This design was run with modified .lib files in place of the original ASAP7 PDK's. Gate delays, capacitances and power were changed (see the excerpt below), so these are not the results of the original ASAP7. The PDK's .lef, .gds and wire RC files are unchanged.

--- src/rtl/drv_display_n_pkg.sv ---
// Shared constants and the hex glyph table for the multiplexed 7-segment driver.
// Glyph bit order is {g,f,e,d,c,b,a}, active-high.
package drv_display_n_pkg;

   localparam logic [4:0] CODE_BLANK = 5'd16;
   localparam logic [4:0] CODE_DASH  = 5'd17;

   localparam logic [6:0] SEG_BLANK  = 7'b0000000;
   localparam logic [6:0] SEG_DASH   = 7'b1000000;

   // Hexadecimal glyphs 0..F
   function automatic logic [6:0] hex_glyph(input logic [3:0] nib);
      logic [6:0] g;
      case (nib)
         4'h0:    g = 7'b0111111;
         4'h1:    g = 7'b0000110;
         4'h2:    g = 7'b1011011;
         4'h3:    g = 7'b1001111;
         4'h4:    g = 7'b1100110;
         4'h5:    g = 7'b1101101;
         4'h6:    g = 7'b1111101;
         4'h7:    g = 7'b0000111;
         4'h8:    g = 7'b1111111;
         4'h9:    g = 7'b1101111;
         4'hA:    g = 7'b1110111;
         4'hB:    g = 7'b1111100;
         4'hC:    g = 7'b0111001;
         4'hD:    g = 7'b1011110;
         4'hE:    g = 7'b1111001;
         default: g = 7'b1110001;
      endcase
      return g;
   endfunction

endpackage

--- src/rtl/drv_display_n_if.sv ---
// Bundle between the numeric producer (master) and the display driver (slave).
// There is no handshake: load is a one-cycle capture strobe, blank_lz,
// blink_mask and brightness are levels sampled every cycle, and the display
// outputs are registered and valid on every cycle.
interface drv_display_n_if #(
   parameter int N_DIGITS = 3
);
   logic [5*N_DIGITS-1:0] digits;
   logic [N_DIGITS-1:0]   dp;
   logic                  load;
   logic                  blank_lz;
   logic [N_DIGITS-1:0]   blink_mask;
   logic [3:0]            brightness;
   logic [N_DIGITS-1:0]   enable;
   logic [6:0]            segmentos;
   logic                  dp_out;
   logic                  frame_tick;

   modport master (
      output digits, dp, load, blank_lz, blink_mask, brightness,
      input  enable, segmentos, dp_out, frame_tick
   );

   modport slave (
      input  digits, dp, load, blank_lz, blink_mask, brightness,
      output enable, segmentos, dp_out, frame_tick
   );
endinterface

--- src/rtl/drv_display_n_glyph.sv ---
// Combinational digit-code to segment decoder: 0..15 hex, 17 dash, others blank.
module seg7_glyph
   import drv_display_n_pkg::*;
(
   input  logic [4:0] code_i,
   output logic [6:0] glyph_o
);

   // Codes with bit 4 clear are hex; of the upper half only the dash code lights
   always_comb begin
      glyph_o = SEG_BLANK;
      if (code_i[4] == 1'b0) begin
         glyph_o = hex_glyph(code_i[3:0]);
      end else if (code_i == CODE_DASH) begin
         glyph_o = SEG_DASH;
      end
   end

endmodule

--- src/rtl/drv_display_n.sv ---
// Multiplexed N-digit 7-segment driver: prescaled digit scan, frame-synchronous
// double buffer, leading-zero suppression, per-digit blink and PWM brightness.
module drv_display_n
   import drv_display_n_pkg::*;
#(
   parameter int N_DIGITS     = 3,
   parameter int PRESCALE     = 32,
   parameter int BLINK_FRAMES = 64
) (
   input logic           clk,
   input logic           rst,
   drv_display_n_if.slave bus
);

   localparam int PW = $clog2(PRESCALE);
   localparam int SW = (N_DIGITS > 1) ? $clog2(N_DIGITS) : 1;
   localparam int BW = (BLINK_FRAMES > 1) ? $clog2(BLINK_FRAMES) : 1;
   localparam int CW = 5 * N_DIGITS;

   localparam logic [PW-1:0]       P_LAST  = PW'(PRESCALE - 1);
   localparam logic [SW-1:0]       S_LAST  = SW'(N_DIGITS - 1);
   localparam logic [BW-1:0]       B_LAST  = BW'(BLINK_FRAMES - 1);
   localparam logic [N_DIGITS-1:0] EN_ONE  = N_DIGITS'(1);

   logic [PW-1:0]       p_q;
   logic [SW-1:0]       s_q;
   logic [BW-1:0]       blink_cnt_q;
   logic                phase_q;
   logic                pend_v_q;
   logic [CW-1:0]       pend_codes_q;
   logic [CW-1:0]       act_codes_q;
   logic [N_DIGITS-1:0] pend_dp_q;
   logic [N_DIGITS-1:0] act_dp_q;

   logic [N_DIGITS-1:0] enable_q, enable_d;
   logic [6:0]          seg_q, seg_d;
   logic                dp_q, dp_d;
   logic                tick_q;

   logic                boundary;
   logic [N_DIGITS-1:0] lz_mask;
   logic [4:0]          cur_code;
   logic                cur_dp;
   logic                cur_lz;
   logic                cur_blink;
   logic [6:0]          glyph;

   // Last cycle of the last slot: buffer swap, blink count and frame tick happen here
   assign boundary = (p_q == P_LAST) && (s_q == S_LAST);

   // A digit is suppressed while it and every digit above it are zero; digit 0 never is
   always_comb begin
      logic run;
      run     = bus.blank_lz;
      lz_mask = '0;
      for (int i = N_DIGITS - 1; i >= 1; i--) begin
         run        = run && (act_codes_q[5*i +: 5] == 5'd0);
         lz_mask[i] = run;
      end
   end

   // Pick the code, dp, suppression and blink state of the digit being scanned
   always_comb begin
      cur_code  = act_codes_q[4:0];
      cur_dp    = act_dp_q[0];
      cur_lz    = 1'b0;
      cur_blink = 1'b0;
      for (int i = 0; i < N_DIGITS; i++) begin
         if (s_q == SW'(i)) begin
            cur_code  = act_codes_q[5*i +: 5];
            cur_dp    = act_dp_q[i];
            cur_lz    = lz_mask[i];
            cur_blink = phase_q && bus.blink_mask[i];
         end
      end
   end

   seg7_glyph u_glyph (
      .code_i  (cur_code),
      .glyph_o (glyph)
   );

   // Next outputs: PWM window skips p=0 as a guard against ghosting between digits
   always_comb begin
      enable_d = '0;
      if ((p_q != '0) && (p_q[3:0] <= bus.brightness)) begin
         enable_d = EN_ONE << s_q;
      end
      seg_d = (cur_lz || cur_blink) ? SEG_BLANK : glyph;
      dp_d  = cur_blink ? 1'b0 : cur_dp;
   end

   // Scan counters, blink phase and the tear-free double buffer
   always_ff @(posedge clk) begin
      if (rst) begin
         p_q          <= '0;
         s_q          <= '0;
         blink_cnt_q  <= '0;
         phase_q      <= 1'b0;
         pend_v_q     <= 1'b0;
         pend_codes_q <= {N_DIGITS{CODE_BLANK}};
         pend_dp_q    <= '0;
         act_codes_q  <= {N_DIGITS{CODE_BLANK}};
         act_dp_q     <= '0;
      end else begin
         if (p_q == P_LAST) begin
            p_q <= '0;
            s_q <= (s_q == S_LAST) ? '0 : s_q + 1'b1;
         end else begin
            p_q <= p_q + 1'b1;
         end

         if (boundary) begin
            if (blink_cnt_q == B_LAST) begin
               blink_cnt_q <= '0;
               phase_q     <= ~phase_q;
            end else begin
               blink_cnt_q <= blink_cnt_q + 1'b1;
            end
         end

         // A load landing on the boundary goes straight to active and wins over pending
         if (bus.load && boundary) begin
            act_codes_q <= bus.digits;
            act_dp_q    <= bus.dp;
            pend_v_q    <= 1'b0;
         end else begin
            if (boundary && pend_v_q) begin
               act_codes_q <= pend_codes_q;
               act_dp_q    <= pend_dp_q;
               pend_v_q    <= 1'b0;
            end
            if (bus.load) begin
               pend_codes_q <= bus.digits;
               pend_dp_q    <= bus.dp;
               pend_v_q     <= 1'b1;
            end
         end
      end
   end

   // Output register: pins reflect the scan state of the previous cycle
   always_ff @(posedge clk) begin
      if (rst) begin
         enable_q <= '0;
         seg_q    <= '0;
         dp_q     <= 1'b0;
         tick_q   <= 1'b0;
      end else begin
         enable_q <= enable_d;
         seg_q    <= seg_d;
         dp_q     <= dp_d;
         tick_q   <= boundary;
      end
   end

   assign bus.enable     = enable_q;
   assign bus.segmentos  = seg_q;
   assign bus.dp_out     = dp_q;
   assign bus.frame_tick = tick_q;

endmodule
--- src/flat_wrapper.sv ---
// flat-port wrapper written by rule: the top's interface ports become plain ports
module drv_display_n_flat import drv_display_n_pkg::*;
#(
   parameter int N_DIGITS     = 3,
   parameter int PRESCALE     = 32,
   parameter int BLINK_FRAMES = 64
)
  (clk, rst, bus_digits, bus_dp, bus_load, bus_blank_lz, bus_blink_mask, bus_brightness, bus_enable, bus_segmentos, bus_dp_out, bus_frame_tick);
  drv_display_n_if #(.N_DIGITS(N_DIGITS)) bus_i ();
  input logic clk;
  input logic rst;
  input wire logic [$bits(bus_i.digits)-1:0] bus_digits;
  input wire logic [$bits(bus_i.dp)-1:0] bus_dp;
  input wire logic [$bits(bus_i.load)-1:0] bus_load;
  input wire logic [$bits(bus_i.blank_lz)-1:0] bus_blank_lz;
  input wire logic [$bits(bus_i.blink_mask)-1:0] bus_blink_mask;
  input wire logic [$bits(bus_i.brightness)-1:0] bus_brightness;
  output wire logic [$bits(bus_i.enable)-1:0] bus_enable;
  output wire logic [$bits(bus_i.segmentos)-1:0] bus_segmentos;
  output wire logic [$bits(bus_i.dp_out)-1:0] bus_dp_out;
  output wire logic [$bits(bus_i.frame_tick)-1:0] bus_frame_tick;
  assign bus_i.digits = bus_digits;
  assign bus_i.dp = bus_dp;
  assign bus_i.load = bus_load;
  assign bus_i.blank_lz = bus_blank_lz;
  assign bus_i.blink_mask = bus_blink_mask;
  assign bus_i.brightness = bus_brightness;
  assign bus_enable = bus_i.enable;
  assign bus_segmentos = bus_i.segmentos;
  assign bus_dp_out = bus_i.dp_out;
  assign bus_frame_tick = bus_i.frame_tick;
  drv_display_n #(.N_DIGITS(N_DIGITS), .PRESCALE(PRESCALE), .BLINK_FRAMES(BLINK_FRAMES)) u_core (.clk(clk), .rst(rst), .bus(bus_i));
endmodule
--- config.mk ---
export PLATFORM = asap7
export DESIGN_NAME = drv_display_n_flat
export DESIGN_NICKNAME = d
export VERILOG_FILES = /design/src/rtl/drv_display_n_pkg.sv /design/src/rtl/drv_display_n_if.sv /design/src/rtl/drv_display_n_glyph.sv /design/src/rtl/drv_display_n.sv /design/src/flat_wrapper.sv
export SDC_FILE = /design/constraint.sdc
export NUM_CORES = 1
export LEC_CHECK = 0
export ABC_CLOCK_PERIOD_IN_PS = 370
export BUFFER_PORTS_ARGS = -buffer_cell BUFx2_ASAP7_75t_R
export CAP_MARGIN = 5
export CORE_ASPECT_RATIO = 0.75
export CORE_MARGIN = 1
export CORE_UTILIZATION = 50
export CORNER = TC
export CTS_BUF_LIST = BUFx8_ASAP7_75t_R
export CTS_CLUSTER_SIZE = 20
export DETAILED_ROUTE_END_ITERATION = 8
export HOLD_SLACK_MARGIN = 3.0
export MAX_ROUTING_LAYER = M5
export PLACE_DENSITY = 0.8
export SYNTH_ARGS = -nofsm -noshare
export SYNTH_HDL_FRONTEND = slang
export SYNTH_SLANG_ARGS = --single-unit
export TC_NLDM_LIB_FILES = /design/modified/asap7sc7p5t_AO_RVT_TT_nldm_211120.lib /design/modified/asap7sc7p5t_INVBUF_RVT_TT_nldm_220122.lib /design/modified/asap7sc7p5t_OA_RVT_TT_nldm_211120.lib /design/modified/asap7sc7p5t_SIMPLE_RVT_TT_nldm_211120.lib /design/modified/asap7sc7p5t_SEQ_RVT_TT_nldm_220123.lib
--- constraint.sdc ---
# times in ps, capacitances in fF
create_clock -name clk -period 370 [get_ports clk]
set_input_delay 74 -clock clk [delete_from_list [all_inputs] [get_ports clk]]
set_output_delay 74 -clock clk [all_outputs]
set_load 0.5 [all_outputs]
--- asap7_excerpts/config.mk ---
# From asap7/config.mk (excerpt)
# The design's config.mk overrides what is set with ?=.
export DONT_USE_CELLS          = *x1p*_ASAP7* *xp*_ASAP7*
export DONT_USE_CELLS          += SDF* ICG*
export IO_PLACER_H             ?= M4
export IO_PLACER_V             ?= M5
export PLACE_DENSITY ?= 0.60
export MIN_ROUTING_LAYER       ?= M2
export MIN_CLK_ROUTING_LAYER   ?= M4
export MAX_ROUTING_LAYER       ?= M7
--- asap7_excerpts/tech.lef ---
# From asap7/lef/asap7_tech_1x_201209.lef (excerpt)
LAYER M2
  TYPE ROUTING ;
  DIRECTION HORIZONTAL ;
  WIDTH 0.018 ;
  PITCH 0.045 0.036 ;
END M2
LAYER M3
  TYPE ROUTING ;
  DIRECTION VERTICAL ;
  PITCH 0.036 ;
  WIDTH 0.018 ;
END M3
LAYER M4
  TYPE ROUTING ;
  DIRECTION HORIZONTAL ;
  PITCH 0.048 ;
  WIDTH 0.024 ;
END M4
LAYER M5
  TYPE ROUTING ;
  DIRECTION VERTICAL ;
  PITCH 0.048 ;
  WIDTH 0.024 ;
END M5
LAYER M6
  TYPE ROUTING ;
  DIRECTION HORIZONTAL ;
  PITCH 0.064 ;
  WIDTH 0.032 ;
END M6
LAYER M7
  TYPE ROUTING ;
  DIRECTION VERTICAL ;
  PITCH 0.064 ;
  WIDTH 0.032 ;
  TYPE ROUTING ;
  DIRECTION VERTICAL ;
END M7
# From asap7/lef/asap7sc7p5t_28_R_1x_220121a.lef (excerpt)
SITE asap7sc7p5t
  CLASS CORE ;
  SIZE 0.054 BY 0.270 ;
END asap7sc7p5t
--- asap7_excerpts/setRC.tcl ---
# From asap7/setRC.tcl (excerpt)
# Resistance in kohm and capacitance in fF, per um of wire. Final timing uses extracted values instead.
set_layer_rc -layer M2 -resistance 4.62311E-02 -capacitance 1.84542E-01
set_layer_rc -layer M3 -resistance 3.63251E-02 -capacitance 1.53955E-01
set_layer_rc -layer M4 -resistance 2.03083E-02 -capacitance 1.89434E-01
set_layer_rc -layer M5 -resistance 1.93005E-02 -capacitance 1.71593E-01
set_layer_rc -layer M6 -resistance 1.18619E-02 -capacitance 1.76146E-01
set_layer_rc -layer M7 -resistance 1.25311E-02 -capacitance 1.47030E-01
set_wire_rc -signal -resistance 3.23151E-02 -capacitance 1.73323E-01
set_wire_rc -clock -resistance 5.13971E-02 -capacitance 1.44549E-01
--- asap7_excerpts/modified/cells.lib ---
/* modified .lib (not the original values) */
/* An excerpt, not the whole library; the values are the modified ones that the flow read. It holds,
   for a selection of cell families, the type with the most total area after synthesis of the first
   run. Some cells of the worst setup path after layout of the first run are included. Some of that
   path's arcs have their delay table, with only the index points near the path's slews and loads.
   Where several tables fit an arc's edges, the slowest sets its delay; tables that set no delay on
   this path are left out. The other tables are samples, cut to their first index points. All files
   have the units and conditions of the first. Other cells, attributes and tables are omitted. */
/* /design/modified/asap7sc7p5t_AO_RVT_TT_nldm_211120.lib (modified) */
library (asap7sc7p5t_AO_RVT_TT_nldm_211120) {
  delay_model : table_lookup;
  capacitive_load_unit (1,ff);
  leakage_power_unit : "1pW";
  time_unit : "1ps";
  voltage_unit : "1V";
  nom_voltage : 0.7;
  lu_table_template (delay_template_7x7_x1) {
    variable_1 : input_net_transition;
    variable_2 : total_output_net_capacitance;
  }
  power_lut_template (power_template_7x7_x1) {
    variable_1 : input_transition_time;
    variable_2 : total_output_net_capacitance;
  }
  cell (AO221x1_ASAP7_75t_R) {
    area : 0.1458;
    leakage_power () {
      value : 80.0883;
    }
    pin (Y) {
      direction : output;
      function : "(A1 * A2) + (B1 * B2) + (C)";
      max_capacitance : 46.08;
      timing () {
        related_pin : "A1";
        timing_sense : positive_unate;
        timing_type : combinational;
        cell_rise (delay_template_7x7_x1) {
          index_1 ("5, 10, 20");
          index_2 ("0.72, 1.44, 2.88");
          values ( \
            "27.3601, 31.4262, 38.3979", \
            "28.8996, 32.9622, 39.9333", \
            "32.3862, 36.4582, 43.4101" \
          );
        }
      }
      internal_power () {
        related_pin : "C";
        when : "(!A1 * !A2 * !B1 * !B2)";
        rise_power (power_template_7x7_x1) {
          index_1 ("5, 10, 20");
          index_2 ("0.72, 1.44");
          values ( \
            "0.0613951, 0.0638637", \
            "0.05992, 0.0622827", \
            "0.0570508, 0.0587283" \
          );
        }
      }
    }
    pin (A1) {
      direction : input;
      capacitance : 0.377528;
    }
    pin (A2) {
      direction : input;
      capacitance : 0.350085;
    }
    pin (B1) {
      direction : input;
      capacitance : 0.414269;
    }
    pin (B2) {
      direction : input;
      capacitance : 0.387963;
    }
    pin (C) {
      direction : input;
      capacitance : 0.385326;
    }
  }
}
/* /design/modified/asap7sc7p5t_INVBUF_RVT_TT_nldm_220122.lib (modified) */
library (asap7sc7p5t_INVBUF_RVT_TT_nldm_211120) {
  lu_table_template (delay_template_7x7_x1) {
    variable_1 : input_net_transition;
    variable_2 : total_output_net_capacitance;
  }
  power_lut_template (power_template_7x7_x1) {
    variable_1 : input_transition_time;
    variable_2 : total_output_net_capacitance;
  }
  cell (BUFx2_ASAP7_75t_R) {
    area : 0.0729;
    leakage_power () {
      value : 115.962;
    }
    pin (Y) {
      direction : output;
      function : "A";
      max_capacitance : 92.16;
      timing () {
        related_pin : "A";
        timing_sense : positive_unate;
        timing_type : combinational;
        cell_rise (delay_template_7x7_x1) {
          index_1 ("5, 10, 20");
          index_2 ("1.44, 2.88, 5.76");
          values ( \
            "18.5102, 22.1343, 28.6648", \
            "20.4533, 24.0012, 30.6514", \
            "23.9843, 27.5562, 34.0579" \
          );
        }
      }
      internal_power () {
        related_pin : "A";
        rise_power (power_template_7x7_x1) {
          index_1 ("5, 10");
          index_2 ("1.44, 2.88, 5.76");
          values ( \
            "0.1008, 0.10562, 0.109973", \
            "0.0986858, 0.103106, 0.108035" \
          );
        }
      }
    }
    pin (A) {
      direction : input;
      capacitance : 0.427423;
    }
  }
  cell (INVx1_ASAP7_75t_R) {
    area : 0.04374;
    leakage_power () {
      value : 67.018;
    }
    pin (Y) {
      direction : output;
      function : "!A";
      max_capacitance : 46.08;
      timing () {
        related_pin : "A";
        timing_sense : negative_unate;
        timing_type : combinational;
        cell_rise (delay_template_7x7_x1) {
          index_1 ("5, 10, 20");
          index_2 ("0.72, 1.44, 2.88");
          values ( \
            "8.84115, 12.5968, 19.9366", \
            "11.1352, 14.8684, 22.1605", \
            "14.8393, 19.5438, 27.0907" \
          );
        }
      }
    }
    pin (A) {
      direction : input;
      capacitance : 0.489743;
    }
  }
}
/* /design/modified/asap7sc7p5t_OA_RVT_TT_nldm_211120.lib (modified) */
library (asap7sc7p5t_OA_RVT_TT_nldm_211120) {
  lu_table_template (delay_template_7x7_x1) {
    variable_1 : input_net_transition;
    variable_2 : total_output_net_capacitance;
  }
  cell (OA211x2_ASAP7_75t_R) {
    area : 0.11664;
    leakage_power () {
      value : 158.446;
    }
    pin (Y) {
      direction : output;
      function : "(A1 * B * C) + (A2 * B * C)";
      max_capacitance : 92.16;
      timing () {
        related_pin : "B";
        timing_sense : positive_unate;
        timing_type : combinational;
        when : "(A1 * A2 * C)";
        cell_fall (delay_template_7x7_x1) {
          index_1 ("5, 10");
          index_2 ("1.44, 2.88");
          values ( \
            "49.126, 54.7387", \
            "51.5696, 57.2293" \
          );
        }
      }
      timing () {
        related_pin : "C";
        timing_sense : positive_unate;
        timing_type : combinational;
        when : "(A1 * !A2 * B)";
        cell_fall (delay_template_7x7_x1) {
          index_1 ("5, 10");
          index_2 ("5.76, 11.52");
          values ( \
            "66.3674, 81.7762", \
            "68.6623, 84.0788" \
          );
        }
      }
    }
    pin (A1) {
      direction : input;
      capacitance : 0.400235;
    }
    pin (A2) {
      direction : input;
      capacitance : 0.423865;
    }
    pin (B) {
      direction : input;
      capacitance : 0.322926;
    }
    pin (C) {
      direction : input;
      capacitance : 0.331652;
    }
  }
}
/* /design/modified/asap7sc7p5t_SIMPLE_RVT_TT_nldm_211120.lib (modified) */
library (asap7sc7p5t_SIMPLE_RVT_TT_nldm_211120) {
  lu_table_template (delay_template_7x7_x1) {
    variable_1 : input_net_transition;
    variable_2 : total_output_net_capacitance;
  }
  cell (AND3x1_ASAP7_75t_R) {
    area : 0.08748;
    leakage_power () {
      value : 88.6688;
    }
    pin (Y) {
      direction : output;
      function : "(A * B * C)";
      max_capacitance : 46.08;
      timing () {
        related_pin : "A";
        timing_sense : positive_unate;
        timing_type : combinational;
        cell_rise (delay_template_7x7_x1) {
          index_1 ("5, 10, 20");
          index_2 ("0.72, 1.44");
          values ( \
            "20.37, 23.8876", \
            "21.5751, 25.1367", \
            "24.2405, 27.6998" \
          );
        }
      }
    }
    pin (A) {
      direction : input;
      capacitance : 0.595653;
    }
    pin (B) {
      direction : input;
      capacitance : 0.558545;
    }
    pin (C) {
      direction : input;
      capacitance : 0.557813;
    }
  }
  cell (MAJx2_ASAP7_75t_R) {
    area : 0.13122;
    leakage_power () {
      value : 147.481;
    }
    pin (Y) {
      direction : output;
      function : "(A * B) + (A * C) + (B * C)";
      max_capacitance : 92.16;
      timing () {
        related_pin : "B";
        timing_sense : positive_unate;
        timing_type : combinational;
        when : "(A * !C)";
        cell_fall (delay_template_7x7_x1) {
          index_1 ("40, 80");
          index_2 ("1.44, 2.88");
          values ( \
            "52.1626, 56.8437", \
            "65.2485, 70.1832" \
          );
        }
      }
    }
    pin (A) {
      direction : input;
      capacitance : 0.513951;
    }
    pin (B) {
      direction : input;
      capacitance : 0.969831;
    }
    pin (C) {
      direction : input;
      capacitance : 0.824749;
    }
  }
  cell (NAND2x1_ASAP7_75t_R) {
    area : 0.08748;
    leakage_power () {
      value : 84.849;
    }
    pin (Y) {
      direction : output;
      function : "(!A) + (!B)";
      max_capacitance : 46.08;
      timing () {
        related_pin : "A";
        timing_sense : negative_unate;
        timing_type : combinational;
        cell_rise (delay_template_7x7_x1) {
          index_1 ("5, 10");
          index_2 ("0.72, 1.44");
          values ( \
            "9.44316, 12.1406", \
            "11.0042, 13.7901" \
          );
        }
      }
    }
    pin (A) {
      direction : input;
      capacitance : 0.851557;
    }
    pin (B) {
      direction : input;
      capacitance : 0.851685;
    }
  }
  cell (NOR2x1_ASAP7_75t_R) {
    area : 0.08748;
    leakage_power () {
      value : 67.2915;
    }
    pin (Y) {
      direction : output;
      function : "(!A * !B)";
      max_capacitance : 46.08;
      timing () {
        related_pin : "A";
        timing_sense : negative_unate;
        timing_type : combinational;
        cell_rise (delay_template_7x7_x1) {
          index_1 ("5, 10, 20");
          index_2 ("0.72, 1.44, 2.88");
          values ( \
            "8.54645, 11.13, 16.2197", \
            "9.93105, 12.535, 17.6512", \
            "12.1294, 15.0269, 20.1705" \
          );
        }
      }
    }
    pin (A) {
      direction : input;
      capacitance : 0.801088;
    }
    pin (B) {
      direction : input;
      capacitance : 0.813744;
    }
  }
  cell (OR2x2_ASAP7_75t_R) {
    area : 0.08748;
    pin (Y) {
      direction : output;
      function : "(A) + (B)";
      max_capacitance : 92.16;
      timing () {
        related_pin : "B";
        timing_sense : positive_unate;
        timing_type : combinational;
        cell_fall (delay_template_7x7_x1) {
          index_1 ("10, 20, 40");
          index_2 ("1.44, 2.88");
          values ( \
            "21.2069, 24.2198", \
            "24.0431, 27.0566", \
            "29.2742, 32.3329" \
          );
        }
      }
    }
    pin (A) {
      direction : input;
      capacitance : 0.405374;
    }
    pin (B) {
      direction : input;
      capacitance : 0.416611;
    }
  }
  cell (OR3x1_ASAP7_75t_R) {
    area : 0.08748;
    leakage_power () {
      value : 67.1748;
    }
    pin (Y) {
      direction : output;
      function : "(A) + (B) + (C)";
      max_capacitance : 46.08;
    }
    pin (A) {
      direction : input;
      capacitance : 0.473207;
    }
    pin (B) {
      direction : input;
      capacitance : 0.44245;
    }
    pin (C) {
      direction : input;
      capacitance : 0.442678;
    }
  }
  cell (XOR2x2_ASAP7_75t_R) {
    area : 0.16038;
    leakage_power () {
      value : 268.01;
    }
    pin (Y) {
      direction : output;
      function : "(A * !B) + (!A * B)";
      max_capacitance : 92.16;
      timing () {
        related_pin : "A";
        timing_sense : positive_unate;
        timing_type : combinational;
        when : "!B";
        cell_fall (delay_template_7x7_x1) {
          index_1 ("10, 20, 40");
          index_2 ("2.88, 5.76");
          values ( \
            "44.5984, 53.0499", \
            "49.1571, 57.6104", \
            "58.4927, 66.968" \
          );
        }
      }
    }
    pin (A) {
      direction : input;
      capacitance : 1.03134;
    }
    pin (B) {
      direction : input;
      capacitance : 1.08867;
    }
  }
}
/* /design/modified/asap7sc7p5t_SEQ_RVT_TT_nldm_220123.lib (modified) */
library (asap7sc7p5t_SEQ_RVT_TT_nldm_220123) {
  lu_table_template (delay_template_7x7) {
    variable_1 : input_net_transition;
    variable_2 : total_output_net_capacitance;
  }
  power_lut_template (passive_power_template_7x1) {
    variable_1 : input_transition_time;
  }
  cell (DFFHQNx1_ASAP7_75t_R) {
    area : 0.2916;
    leakage_power () {
      value : 170.005;
    }
    pin (QN) {
      direction : output;
      function : "IQN";
      max_capacitance : 46.08;
      timing () {
        related_pin : "CLK";
        timing_sense : non_unate;
        timing_type : rising_edge;
        cell_fall (delay_template_7x7) {
          index_1 ("5, 10, 20");
          index_2 ("1.44, 2.88");
          values ( \
            "66.3241, 77.2178", \
            "68.6001, 79.4949", \
            "72.8876, 83.7801" \
          );
        }
      }
    }
    pin (CLK) {
      direction : input;
      capacitance : 0.417768;
      internal_power () {
        when : "(!D * !QN)";
        fall_power (passive_power_template_7x1) {
          index_1 ("5, 10, 20");
          values ( \
            "0.56236, 0.558997, 0.553216" \
          );
        }
      }
    }
    pin (D) {
      direction : input;
      capacitance : 0.491763;
    }
    ff (IQN,IQNN) {
      clocked_on : "CLK";
      next_state : "!D";
    }
  }
}
The following results are with the modified .lib, not the original.
---- Cells and area after synthesis of the first run, for the excerpt's cell types ----
cells by type
  library cell      number  area of all instances (um2)
  DFFHQNx1          63      18.371
  AO221x1           24      3.499
  BUFx2             44      3.208
  OA211x2           25      2.916
  INVx1             62      2.712
  OR3x1             22      1.925
  NAND2x1           18      1.575
  OR2x2             13      1.137
  AND3x1            12      1.050
  NOR2x1            10      0.875
  XOR2x2            3       0.481
  MAJx2             3       0.394
  other types (17)  86      9.433
  total             385     47.575

---- Worst setup path after layout of the first run, arc by arc ----
With extracted wires. A load is pins plus wire; the timer also models wire resistance, so a delay can differ from the table's value at that load.
start of the path
  path kind ............................... register to register
  launch clock arrival .................... 54.1 ps
arc by arc
  library cell  pins       transitions   wire delay to the input (ps)  slew at the input (ps)  fanout  load capacitance (fF)  arc delay (ps)  output arrival (ps)
  DFFHQNx1      CLK to QN  rise to fall  0.0                           14.5                    2       1.72                   72.6            126.7
  XOR2x2        A to Y     fall to fall  0.1                           35.7                    5       3.84                   59.1            186.0
  OR2x2         B to Y     fall to fall  0.3                           29.7                    1       0.36                   24.3            210.6
  OA211x2       C to Y     fall to fall  0.0                           7.1                     12      7.94                   72.9            283.5
  MAJx2         B to Y     fall to fall  0.7                           53.7                    1       0.47                   53.4            337.6
  OR2x2         B to Y     fall to fall  0.0                           12.8                    1       0.47                   20.0            357.6
  OA211x2       B to Y     fall to fall  0.0                           7.6                     1       0.56                   47.0            404.6
end of the path
  data arrival time ....................... 404.7 ps
  required time ........................... 416.2 ps
  path slack .............................. 11.5 ps

The following results are with the modified .lib, not the original.
==> results.tsv, run 1 <==
metric	value	unit
Post-CTS Setup Inserts	0	
CTS tree	built	
first-pass GRT wire length	1260	µm
Worst Path Arrival	405	ps
ANT cells	0	
Crit path required time	416	ps
outcome	complete, no violations	
CTS Buffer Depth	2	
multi-input logic area	22.5	µm²
Hold Crit Class	in2reg	
synthesis-to-finish area growth	8.09	%
Clock Sink Count	63	
Worst VDD drop	3.37	mV
part of the cycle the worst path needs	0.969	
Overflow after GRT	0	
Fill cells	460	
Top Ports	41	
Final ANT Viol Nets	0	
unrepaired setup endpoints after global routing	no	
most frequent cells in the layout	65 x INVx1, 63 x DFFHQNx1, 40 x BUFx2	
worst slew pin tran	114	ps
TritonCTS Buffers	9	
Clock Latency Late Sink	55	ps
sequential element share of the synthesized area	0.386	
Syn. warnings	1	
Clock Skew	2.97	ps
Fmax	2.79	GHz
routed wire length per instance	1.65	µm
vias	3187	
initial DRC count	112	
die height	10.4	µm
htree depth	3	
CP max stage delay	73	ps
Hold Buf Count CTS	0	
slowest CP cell	OA211x2	
Final HPWL DP	579	µm
Final Setup Violations	0	
GPL Wtd Cong	0.534	
Async SR Flop Fraction	0	
Nets	427	
Port Buf Inserts	40	
Crit Path Max Fanout	12	
Die Area	139	µm²
synthesized area	47.6	µm²
Worst Setup End Kind	flip-flop	
DRC	0	
largest net degree at the start of global routing	32	
R2R Setup Slk	12	ps
share of the synthesized area in the top cell type	0.386	
global-route usage over all layers	0.0906	
Initial Util	0.523	
Via density	6.88	
Slew headroom	0.642	
Finished Layout Cells	463	
CP Launch Type	flip-flop	
Crit Path Category	reg2reg	
register area	18.4	µm²
post-synthesis cell count	385	
Syn Nets	414	
final wirelength	765	µm
max-cap violation count	0	
most common cell after layout, fill and taps aside	INVx1	
Slew Viols, Final	0	
setup_tns	0	ps
cell chain of the critical path	XOR2x2 > OR2x2 > OA211x2 > MAJx2 > OR2x2 > OA211x2	
total power	0.000354	W
placed cells	447	
drt pass-1 iters	4	
register bit total from synthesis	63	
Place WS	11.5	ps
Die X-Extent	13.3	µm
post-layout util	0.565	
Hold Vio Cnt, Final	0	
number of global-route vias before repair	2866	
Reg clk slew, reported paths	15	ps
core area	91.0	µm²
fraction of layout cells with a size suffix above 1	0.315	
Area contributors post-synth	DFFHQNx1 39%, AO221x1 7.4%, BUFx2 6.7%	
PD cells	6890	nW/µm²
commonest register cell after synthesis	DFFHQNx1	
P_leak	39.2	nW
clock root cell	BUFx8	
Distinct cells, synth	29	
cell taking the most area after synthesis	DFFHQNx1	
syn avg cell area	0.124	µm²
final worst path period need	358	ps
num rows	30	
worst setup margin	11.5	ps
cell families after synthesis:
kind of cell / after synthesis / synth area share
compound gates: 108 / 0.271
xor+xnor: 5 / 0.0169
fa+ha+maj: 3 / 0.00827
buf+inv: 113 / 0.142
flops: 63 / 0.386
simple gates: 93 / 0.177
critical path: cells and delay by family (launching register included):
kind,cells,cell delay (ps)
AND/OR/NAND/NOR,2,44
AO/OA/AOI/OAI,2,120
XOR/XNOR,1,59
adder cells (fa/ha/maj),1,53
flip-flops,1,73
power by group:
part           switching (W)   total, W  internal, W
clock              0.0000667   0.000118    0.0000509
sequential        0.00000196   0.000206     0.000204
combinational      0.0000177  0.0000311    0.0000135
flip-flops by register name (all words and copies together), names as in the netlist:
register	cells
u_core.act_codes_q	15
u_core.pend_codes_q	15
u_core.bus.segmentos	7
u_core.blink_cnt_q	6
u_core.p_q	5
u_core.act_dp_q	3
u_core.bus.enable	3
u_core.pend_dp_q	3
u_core.s_q	2
u_core.bus.dp_out	1
u_core.bus.frame_tick	1
u_core.pend_v_q	1
u_core.phase_q	1
per-layer routing:
metal | track usage | vias up | routed length [µm]
M4 | 0.0278 | 25 | 78
M2 | 0.176 | 1661 | 340
M3 | 0.116 | 180 | 321
M6 | - | 0 | 0
M7 | - | - | 0
M5 | 0.0238 | 0 | 24
M1 | - | 1321 | -
final timing paths:
check / start / end / cells past startpoint
setup / recovery: u_core.s_q[1]$_SDFFE_PP0P_ / u_core.bus.segmentos[5]$_SDFF_PP0_ / 6
hold / removal: bus_digits[9] / u_core.pend_codes_q[9]$_SDFFE_PP1P_ / 3
setup reg to reg: u_core.s_q[1]$_SDFFE_PP0P_ / u_core.bus.segmentos[5]$_SDFF_PP0_ / 6
hold reg to reg: u_core.blink_cnt_q[2]$_SDFFE_PP0P_ / u_core.blink_cnt_q[2]$_SDFFE_PP0P_ / 2
repair_timing:
action | in CTS | in global routing
endpoints found under the hold margin | 0 | 0
setup endpoints to repair | 0 | 1
resized for setup | 0 | 1
through the flow:
stage | instance area (µm²) | hold WS, ps
finish | 51.4 | 58.2
global route | 51.4 | 56.4
CTS | 51.4 | 57.1
detailed placement | 49.4 | 74.2
global placement | 49.4 | 74.4
floorplan | 47.6 | 72.0
Yosys cell counts (all sizes together) (10+ instances only):
cell type  instances
NOR2              10
OA211             25
AO21              26
BUF               50
DFFHQN            63
OR2               13
OR3               22
AND3              12
AO221             24
OAI21             18
NAND2             18
INV               63
cell type report:
cell class	instances	share of cell area
inverter	63	0.0539
multi-input combinational	209	0.437
clock inverter	7	0.00879
tap	60	0.0340
clock buffer	9	0.0306
timing repair buffer	52	0.0783
sequential	63	0.357
(Power assumes the default switching activity.)
==> inputs of run 2 (changes only) <==
Settings changed: CORE_UTILIZATION 50 to 55, PLACE_DENSITY 0.8 to 0.86.
The following results are with the modified .lib, not the original.
==> run 2 against run 1 <==
Power grew 0.29%. Sequential cell count did not move. Global-route usage is 1.0 points higher. Combinational power about the same. Worst hold slack lost 2.3 ps. Largest power group unchanged. Routed wire length up 2.4%. Die area down 7.6%. Largest cell class unchanged. Clock power barely moved. Register-to-register slack got worse by 4 ps. Utilization grew 5.0 points. Critical endpoint unchanged.
==> results.tsv, run 2 (synthesis results as in run 1) <==
metric	value	unit	change
Hold Buf Count CTS	0		unchanged
TritonCTS Buffers	9		unchanged
Final ANT Viol Nets	0		unchanged
Routed M2 length	328	µm	-3.5%
internal power	0.000268	W	about the same
Hold Crit Class	in2reg		
Fmax	2.76	GHz	-1.0%
fraction of layout cells with a size suffix above 1	0.319		+0.00417
vias	3207		+0.63%
Die X-Extent	12.7	µm	-4.0%
Seq pwr share	0.580		about the same
Overflow after GRT	0		unchanged
hold path depth	3		unchanged
Hold EP	u_core.act_codes_q[3]$_SDFFE_PP0P_		
Worst VDD drop	2.60	mV	-23%
Worst Path Arrival	409	ps	+4 ps
Port Buf Inserts	40		unchanged
Top Ports	41		unchanged
largest net degree at the start of global routing	24		-25%
Via density	6.94		+0.85%
htree depth	3		unchanged
Post-DP Area	49.4	µm²	about the same
most frequent cells in the layout	64 x INVx1, 63 x DFFHQNx1, 40 x BUFx2		
ANT cells	0		unchanged
Worst Setup End Kind	flip-flop		
synthesis-to-finish area growth	8.24	%	
DRC	0		unchanged
clock root cell	BUFx8		
Post-CTS Setup Inserts	0		unchanged
P_leak	39.4	nW	+0.45%
Crit Path Max Fanout	12		unchanged
Nets	428		+0.23%
die height	10.1	µm	-3.8%
global-route usage over all layers	0.101		+0.0101
initial DRC count	97		-13%
worst r2r dst	u_core.bus.segmentos[5]$_SDFF_PP0_		
num rows	29		-3.3%
Critical R2R Launch	u_core.s_q[0]$_SDFFE_PP0P_		
routed wire length per instance	1.69	µm	+2.6%
drt pass-1 iters	3		-1
M3 wire len	363	µm	+13%
most common cell after layout, fill and taps aside	INVx1		
Crit Path Category	reg2reg		
Reg clk slew, reported paths	15	ps	about the same
Clk pwr share	0.333		about the same
part of the cycle the worst path needs	0.979		+0.00975
unrepaired setup endpoints after global routing	no		
Final Setup Violations	0		unchanged
R2R Setup Slk	8	ps	-4 ps
PD cells	6900	nW/µm²	+0.15%
M4 routed WL	73	µm	-6.4%
max-cap violation count	0		unchanged
post_cts resized	0		unchanged
CP Launch Type	flip-flop		
Initial Util	0.568		+0.0454
Slew Viols, Final	0		unchanged
CTS Buffer Depth	2		unchanged
Crit path required time	417	ps	about the same
Finished Cell Area	51.5	µm²	+0.14%
final wirelength	783	µm	+2.4%
Die Area	128	µm²	-7.6%
CTS tree	built		
Comb pwr share	0.087		about the same
Clock Skew	2.37	ps	-0.595 ps
Reg2Reg Depth	6		unchanged
P_sw	0.0000874	W	+1.3%
final worst path period need	362	ps	+3.61 ps
GPL Wtd Cong	0.543		+1.8%
Final HPWL DP	590	µm	+2.0%
Hold Slack	56.0	ps	-2.27 ps
number of global-route vias before repair	2892		+0.91%
Clock Sink Count	63		unchanged
core area	83.7	µm²	-8.0%
first-pass GRT wire length	1300	µm	+3.0%
hold_sp	rst		
Sw Ratio	0.246		+0.00240
worst slew pin tran	136	ps	+21.5 ps
Hold Vio Cnt, Final	0		unchanged
Slew headroom	0.575		-0.0672
outcome	complete, no violations		
Clock Latency Late Sink	55	ps	about the same
==> run 2: cell count changes in the layout (fill, tap and decap cells not counted), sizes merged <==
cell	change
BUF	+1
==> run 2: final cells by class <==
cell class | count | area (µm²)
multi-input cells | 209 | 22.5
clock inverters | 7 | 0.452
well taps | 58 | 1.69
fillers | 429 | 32.2
inverters | 63 | 2.77
flip-flops and latches | 63 | 18.4
repair buffers | 53 | 4.11
clock buffers | 9 | 1.57
==> run 2: worst max path at each step <==
| stage | to | cells past startpoint | startpoint |
|---|---|---|---|
| after floorplan | u_core.bus.segmentos[0]$_SDFF_PP0_ | 8 | u_core.s_q[1]$_SDFFE_PP0P_ |
| after CTS | u_core.bus.segmentos[5]$_SDFF_PP0_ | 6 | u_core.s_q[0]$_SDFFE_PP0P_ |
| final | u_core.bus.segmentos[5]$_SDFF_PP0_ | 6 | u_core.s_q[0]$_SDFFE_PP0P_ |
| after global placement | u_core.bus.segmentos[5]$_SDFF_PP0_ | 6 | u_core.s_q[1]$_SDFFE_PP0P_ |
| after detailed placement | u_core.pend_codes_q[6]$_SDFFE_PP0P_ | 6 | u_core.s_q[0]$_SDFFE_PP0P_ |
| after global routing | u_core.bus.segmentos[5]$_SDFF_PP0_ | 7 | u_core.s_q[0]$_SDFFE_PP0P_ |
==> run 2: worst max-delay path: stages (launching register included) <==
cell and delay (ps):
DFFHQNx1 74, XOR2x2 58, OR2x2 25, OA211x2 74, MAJx2 54, OR2x2 20, OA211x2 47
==> run 2: power by group through the flow <==
stage	combinational, W	sequential, W	clock (W)
floorplan	0.0000249	0.000212	0
global placement	0.0000302	0.000212	0
detailed placement	0.0000307	0.000212	0
CTS	0.0000309	0.000206	0.000120
global route	0.0000332	0.000206	0.000126
finish	0.0000309	0.000206	0.000118
==> run 2: routing by layer <==
metal,GRT usage,share of wire
M4,0.0297,0.093
M7,-,0
M3,0.142,0.46
M2,0.184,0.42
M6,-,0
M5,0.0218,0.023
==> run 2: stage by stage <==
step | setup WS [ps] | util | power, W | TNS [ps] | std cells
5_1_grt | 0.635 | 0.615 | 0.000365 | 0 | 462
6_report | 7.93 | 0.615 | 0.000355 | 0 | 462
2_1_floorplan | -1.51 | - | 0.000237 | -1.51 | 385
4_1_cts | 10.5 | 0.614 | 0.000357 | 0 | 462
3_5_place_dp | 9.16 | 0.590 | 0.000243 | 0 | 446
3_3_place_gp | 18.5 | 0.590 | 0.000242 | 0 | 446
==> inputs of run 3 (changes only) <==
Settings changed: GPL_ROUTABILITY_DRIVEN set to 0, RECOVER_POWER set to 25.
The following results are with the modified .lib, not the original.
==> run 3 against run 2 <==
Utilization barely moved. Largest cell class unchanged. Sequential share of layout area barely moved. Clock power barely moved. Die area did not move. Largest power group unchanged. Routed wire length fell by 0.13%. Setup slack improved by 0.22 ps.
==> results.tsv, run 3 (synthesis results as in run 1) <==
metric	value	unit	change
crit path from	u_core.s_q[0]$_SDFFE_PP0P_		
Die Area	128	µm²	unchanged
R2R Setup Slk	8	ps	about the same
most frequent cells in the layout	64 x INVx1, 63 x DFFHQNx1, 41 x BUFx2		
Finished Layout Cells	462		unchanged
placed cells	446		unchanged
Worst Setup End Kind	flip-flop		
unrepaired setup endpoints after global routing	no		
CP delay by family, top	compound AO/OA/AOI/OAI gates		
fraction of layout cells with a size suffix above 1	0.319		unchanged
initial DRC count	99		+2.1%
Hold Buf Count CTS	0		unchanged
setup_tns	0	ps	unchanged
max-cap violation count	0		unchanged
Crit Path Max Fanout	12		unchanged
PD cells	6900	nW/µm²	about the same
Worst Path Buf+Inv	0		unchanged
P_sw	0.0000873	W	-0.19%
Via density	6.96		+0.31%
final worst path period need	362	ps	-0.223 ps
Final Setup Violations	0		unchanged
drt pass-1 iters	3		unchanged
Fill cells	430		+0.23%
Seq pwr share	0.580		about the same
Clock Skew	2.41	ps	+0.0384 ps
Final HPWL DP	590	µm	unchanged
TritonCTS Buffers	9		unchanged
Clk pwr share	0.333		about the same
CP Launch Type	flip-flop		
clock root cell	BUFx8		
Critical R2R Launch	u_core.s_q[0]$_SDFFE_PP0P_		
cell chain of the critical path	XOR2x2 > OR2x2 > OA211x2 > MAJx2 > OR2x2 > OA211x2		
first-pass GRT wire length	1300	µm	unchanged
Clock Sink Count	63		unchanged
number of global-route vias before repair	2892		unchanged
htree depth	3		unchanged
Crit Path Category	reg2reg		
CTS Buffer Depth	2		unchanged
worst setup path endpoint	u_core.bus.segmentos[5]$_SDFF_PP0_		
Slew headroom	0.581		+0.00585
outcome	complete, no violations		
Worst VDD drop	2.61	mV	+0.42%
vias	3217		+0.31%
die height	10.1	µm	unchanged
CTS tree	built		
Initial Util	0.568		unchanged
largest net degree at the start of global routing	24		unchanged
Final ANT Viol Nets	0		unchanged
Hold Slack	56.1	ps	+0.145 ps
worst r2r dst	u_core.bus.segmentos[5]$_SDFF_PP0_		
internal power	0.000268	W	about the same
most common cell after layout, fill and taps aside	INVx1		
DRC	0		unchanged
critical path depth	6		unchanged
Die X-Extent	12.7	µm	unchanged
slowest CP cell	DFFHQNx1		
Post-CTS Setup Inserts	0		unchanged
routed wire length per instance	1.69	µm	-0.13%
global-route usage over all layers	0.101		unchanged
Slew Viols, Final	0		unchanged
synthesis-to-finish area growth	8.21	%	about the same
Top Ports	41		unchanged
Worst Path Arrival	409	ps	about the same
Port Buf Inserts	40		unchanged
P_leak	39.4	nW	-0.10%
final wirelength	782	µm	-0.13%
Crit path required time	417	ps	about the same
total power	0.000355	W	about the same
Hold Vio Cnt, Final	0		unchanged
Overflow after GRT	0		unchanged
Reg clk slew, reported paths	15	ps	about the same
Sw Ratio	0.246		-0.000299
Reg2Reg Depth	6		unchanged
Nets	428		unchanged
part of the cycle the worst path needs	0.978		about the same
Comb pwr share	0.087		about the same
post_cts resized	0		unchanged
Clock Latency Late Sink	55	ps	about the same
Fmax	2.76	GHz	about the same
num rows	29		unchanged
core area	83.7	µm²	unchanged
worst slew pin tran	134	ps	-1.87 ps
post-layout util	0.615		about the same
Hold Crit Class	in2reg		
CP max stage delay	74	ps	about the same
ANT cells	0		unchanged
-- run 3: cell count changes in the layout (fill, tap and decap cells not counted) --
| cell | change |
|---|---|
| BUFx2 | +1 |
| BUFx3 | -1 |
-- run 3: worst min-delay path by stage --
stage / startpoint / to / slack (ps) / cells past startpoint
2_1_floorplan: u_core.blink_cnt_q[2]$_SDFFE_PP0P_ / u_core.blink_cnt_q[2]$_SDFFE_PP0P_ / 72 / 2
3_3_place_gp: u_core.blink_cnt_q[2]$_SDFFE_PP0P_ / u_core.blink_cnt_q[2]$_SDFFE_PP0P_ / 74 / 2
3_5_place_dp: u_core.blink_cnt_q[2]$_SDFFE_PP0P_ / u_core.blink_cnt_q[2]$_SDFFE_PP0P_ / 75 / 2
4_1_cts: rst / u_core.act_codes_q[0]$_SDFFE_PP0P_ / 56 / 3
5_1_grt: rst / u_core.act_codes_q[1]$_SDFFE_PP0P_ / 57 / 3
6_report: rst / u_core.act_codes_q[0]$_SDFFE_PP0P_ / 56 / 3
-- run 3: stage by stage --
step	instance area, µm²	setup WS (ps)
floorplan	47.6	-1.51
global placement	49.4	18.5
detailed placement	49.4	9.16
CTS	51.4	10.5
global route	51.5	0.635
finish	51.5	8.15
-- run 3: worst min-delay path, cell delays in order --
cell	delay, ps
BUFx2	23
AO221x1	22
INVx1	8
-- run 3: layer usage --
metal | wire [µm] | global-route usage | vias up
M1 | - | - | 1323
M2 | 332 | 0.184 | 1710
M5 | 18 | 0.0218 | 0
M3 | 361 | 0.142 | 160
M4 | 70 | 0.0297 | 24
M6 | 0 | - | 0
M7 | 0 | - | -
-- run 3: power by group through the flow --
stage	Combinational [W]	Sequential (W)	Clock, W
after global routing	0.0000331	0.000206	0.000126
final	0.0000308	0.000206	0.000118
after floorplan	0.0000249	0.000212	0
after detailed placement	0.0000307	0.000212	0
after global placement	0.0000302	0.000212	0
after CTS	0.0000309	0.000206	0.000120
-- run 3: area by class of cell --
cell class	instances	area [µm²]	area share
sequential	63	18.4	0.357
inverter	63	2.77	0.0538
timing repair buffer	53	4.10	0.0796
tap	58	1.69	0.0329
clock buffer	9	1.57	0.0306
multi-input combinational	209	22.5	0.438
clock inverter	7	0.452	0.00878
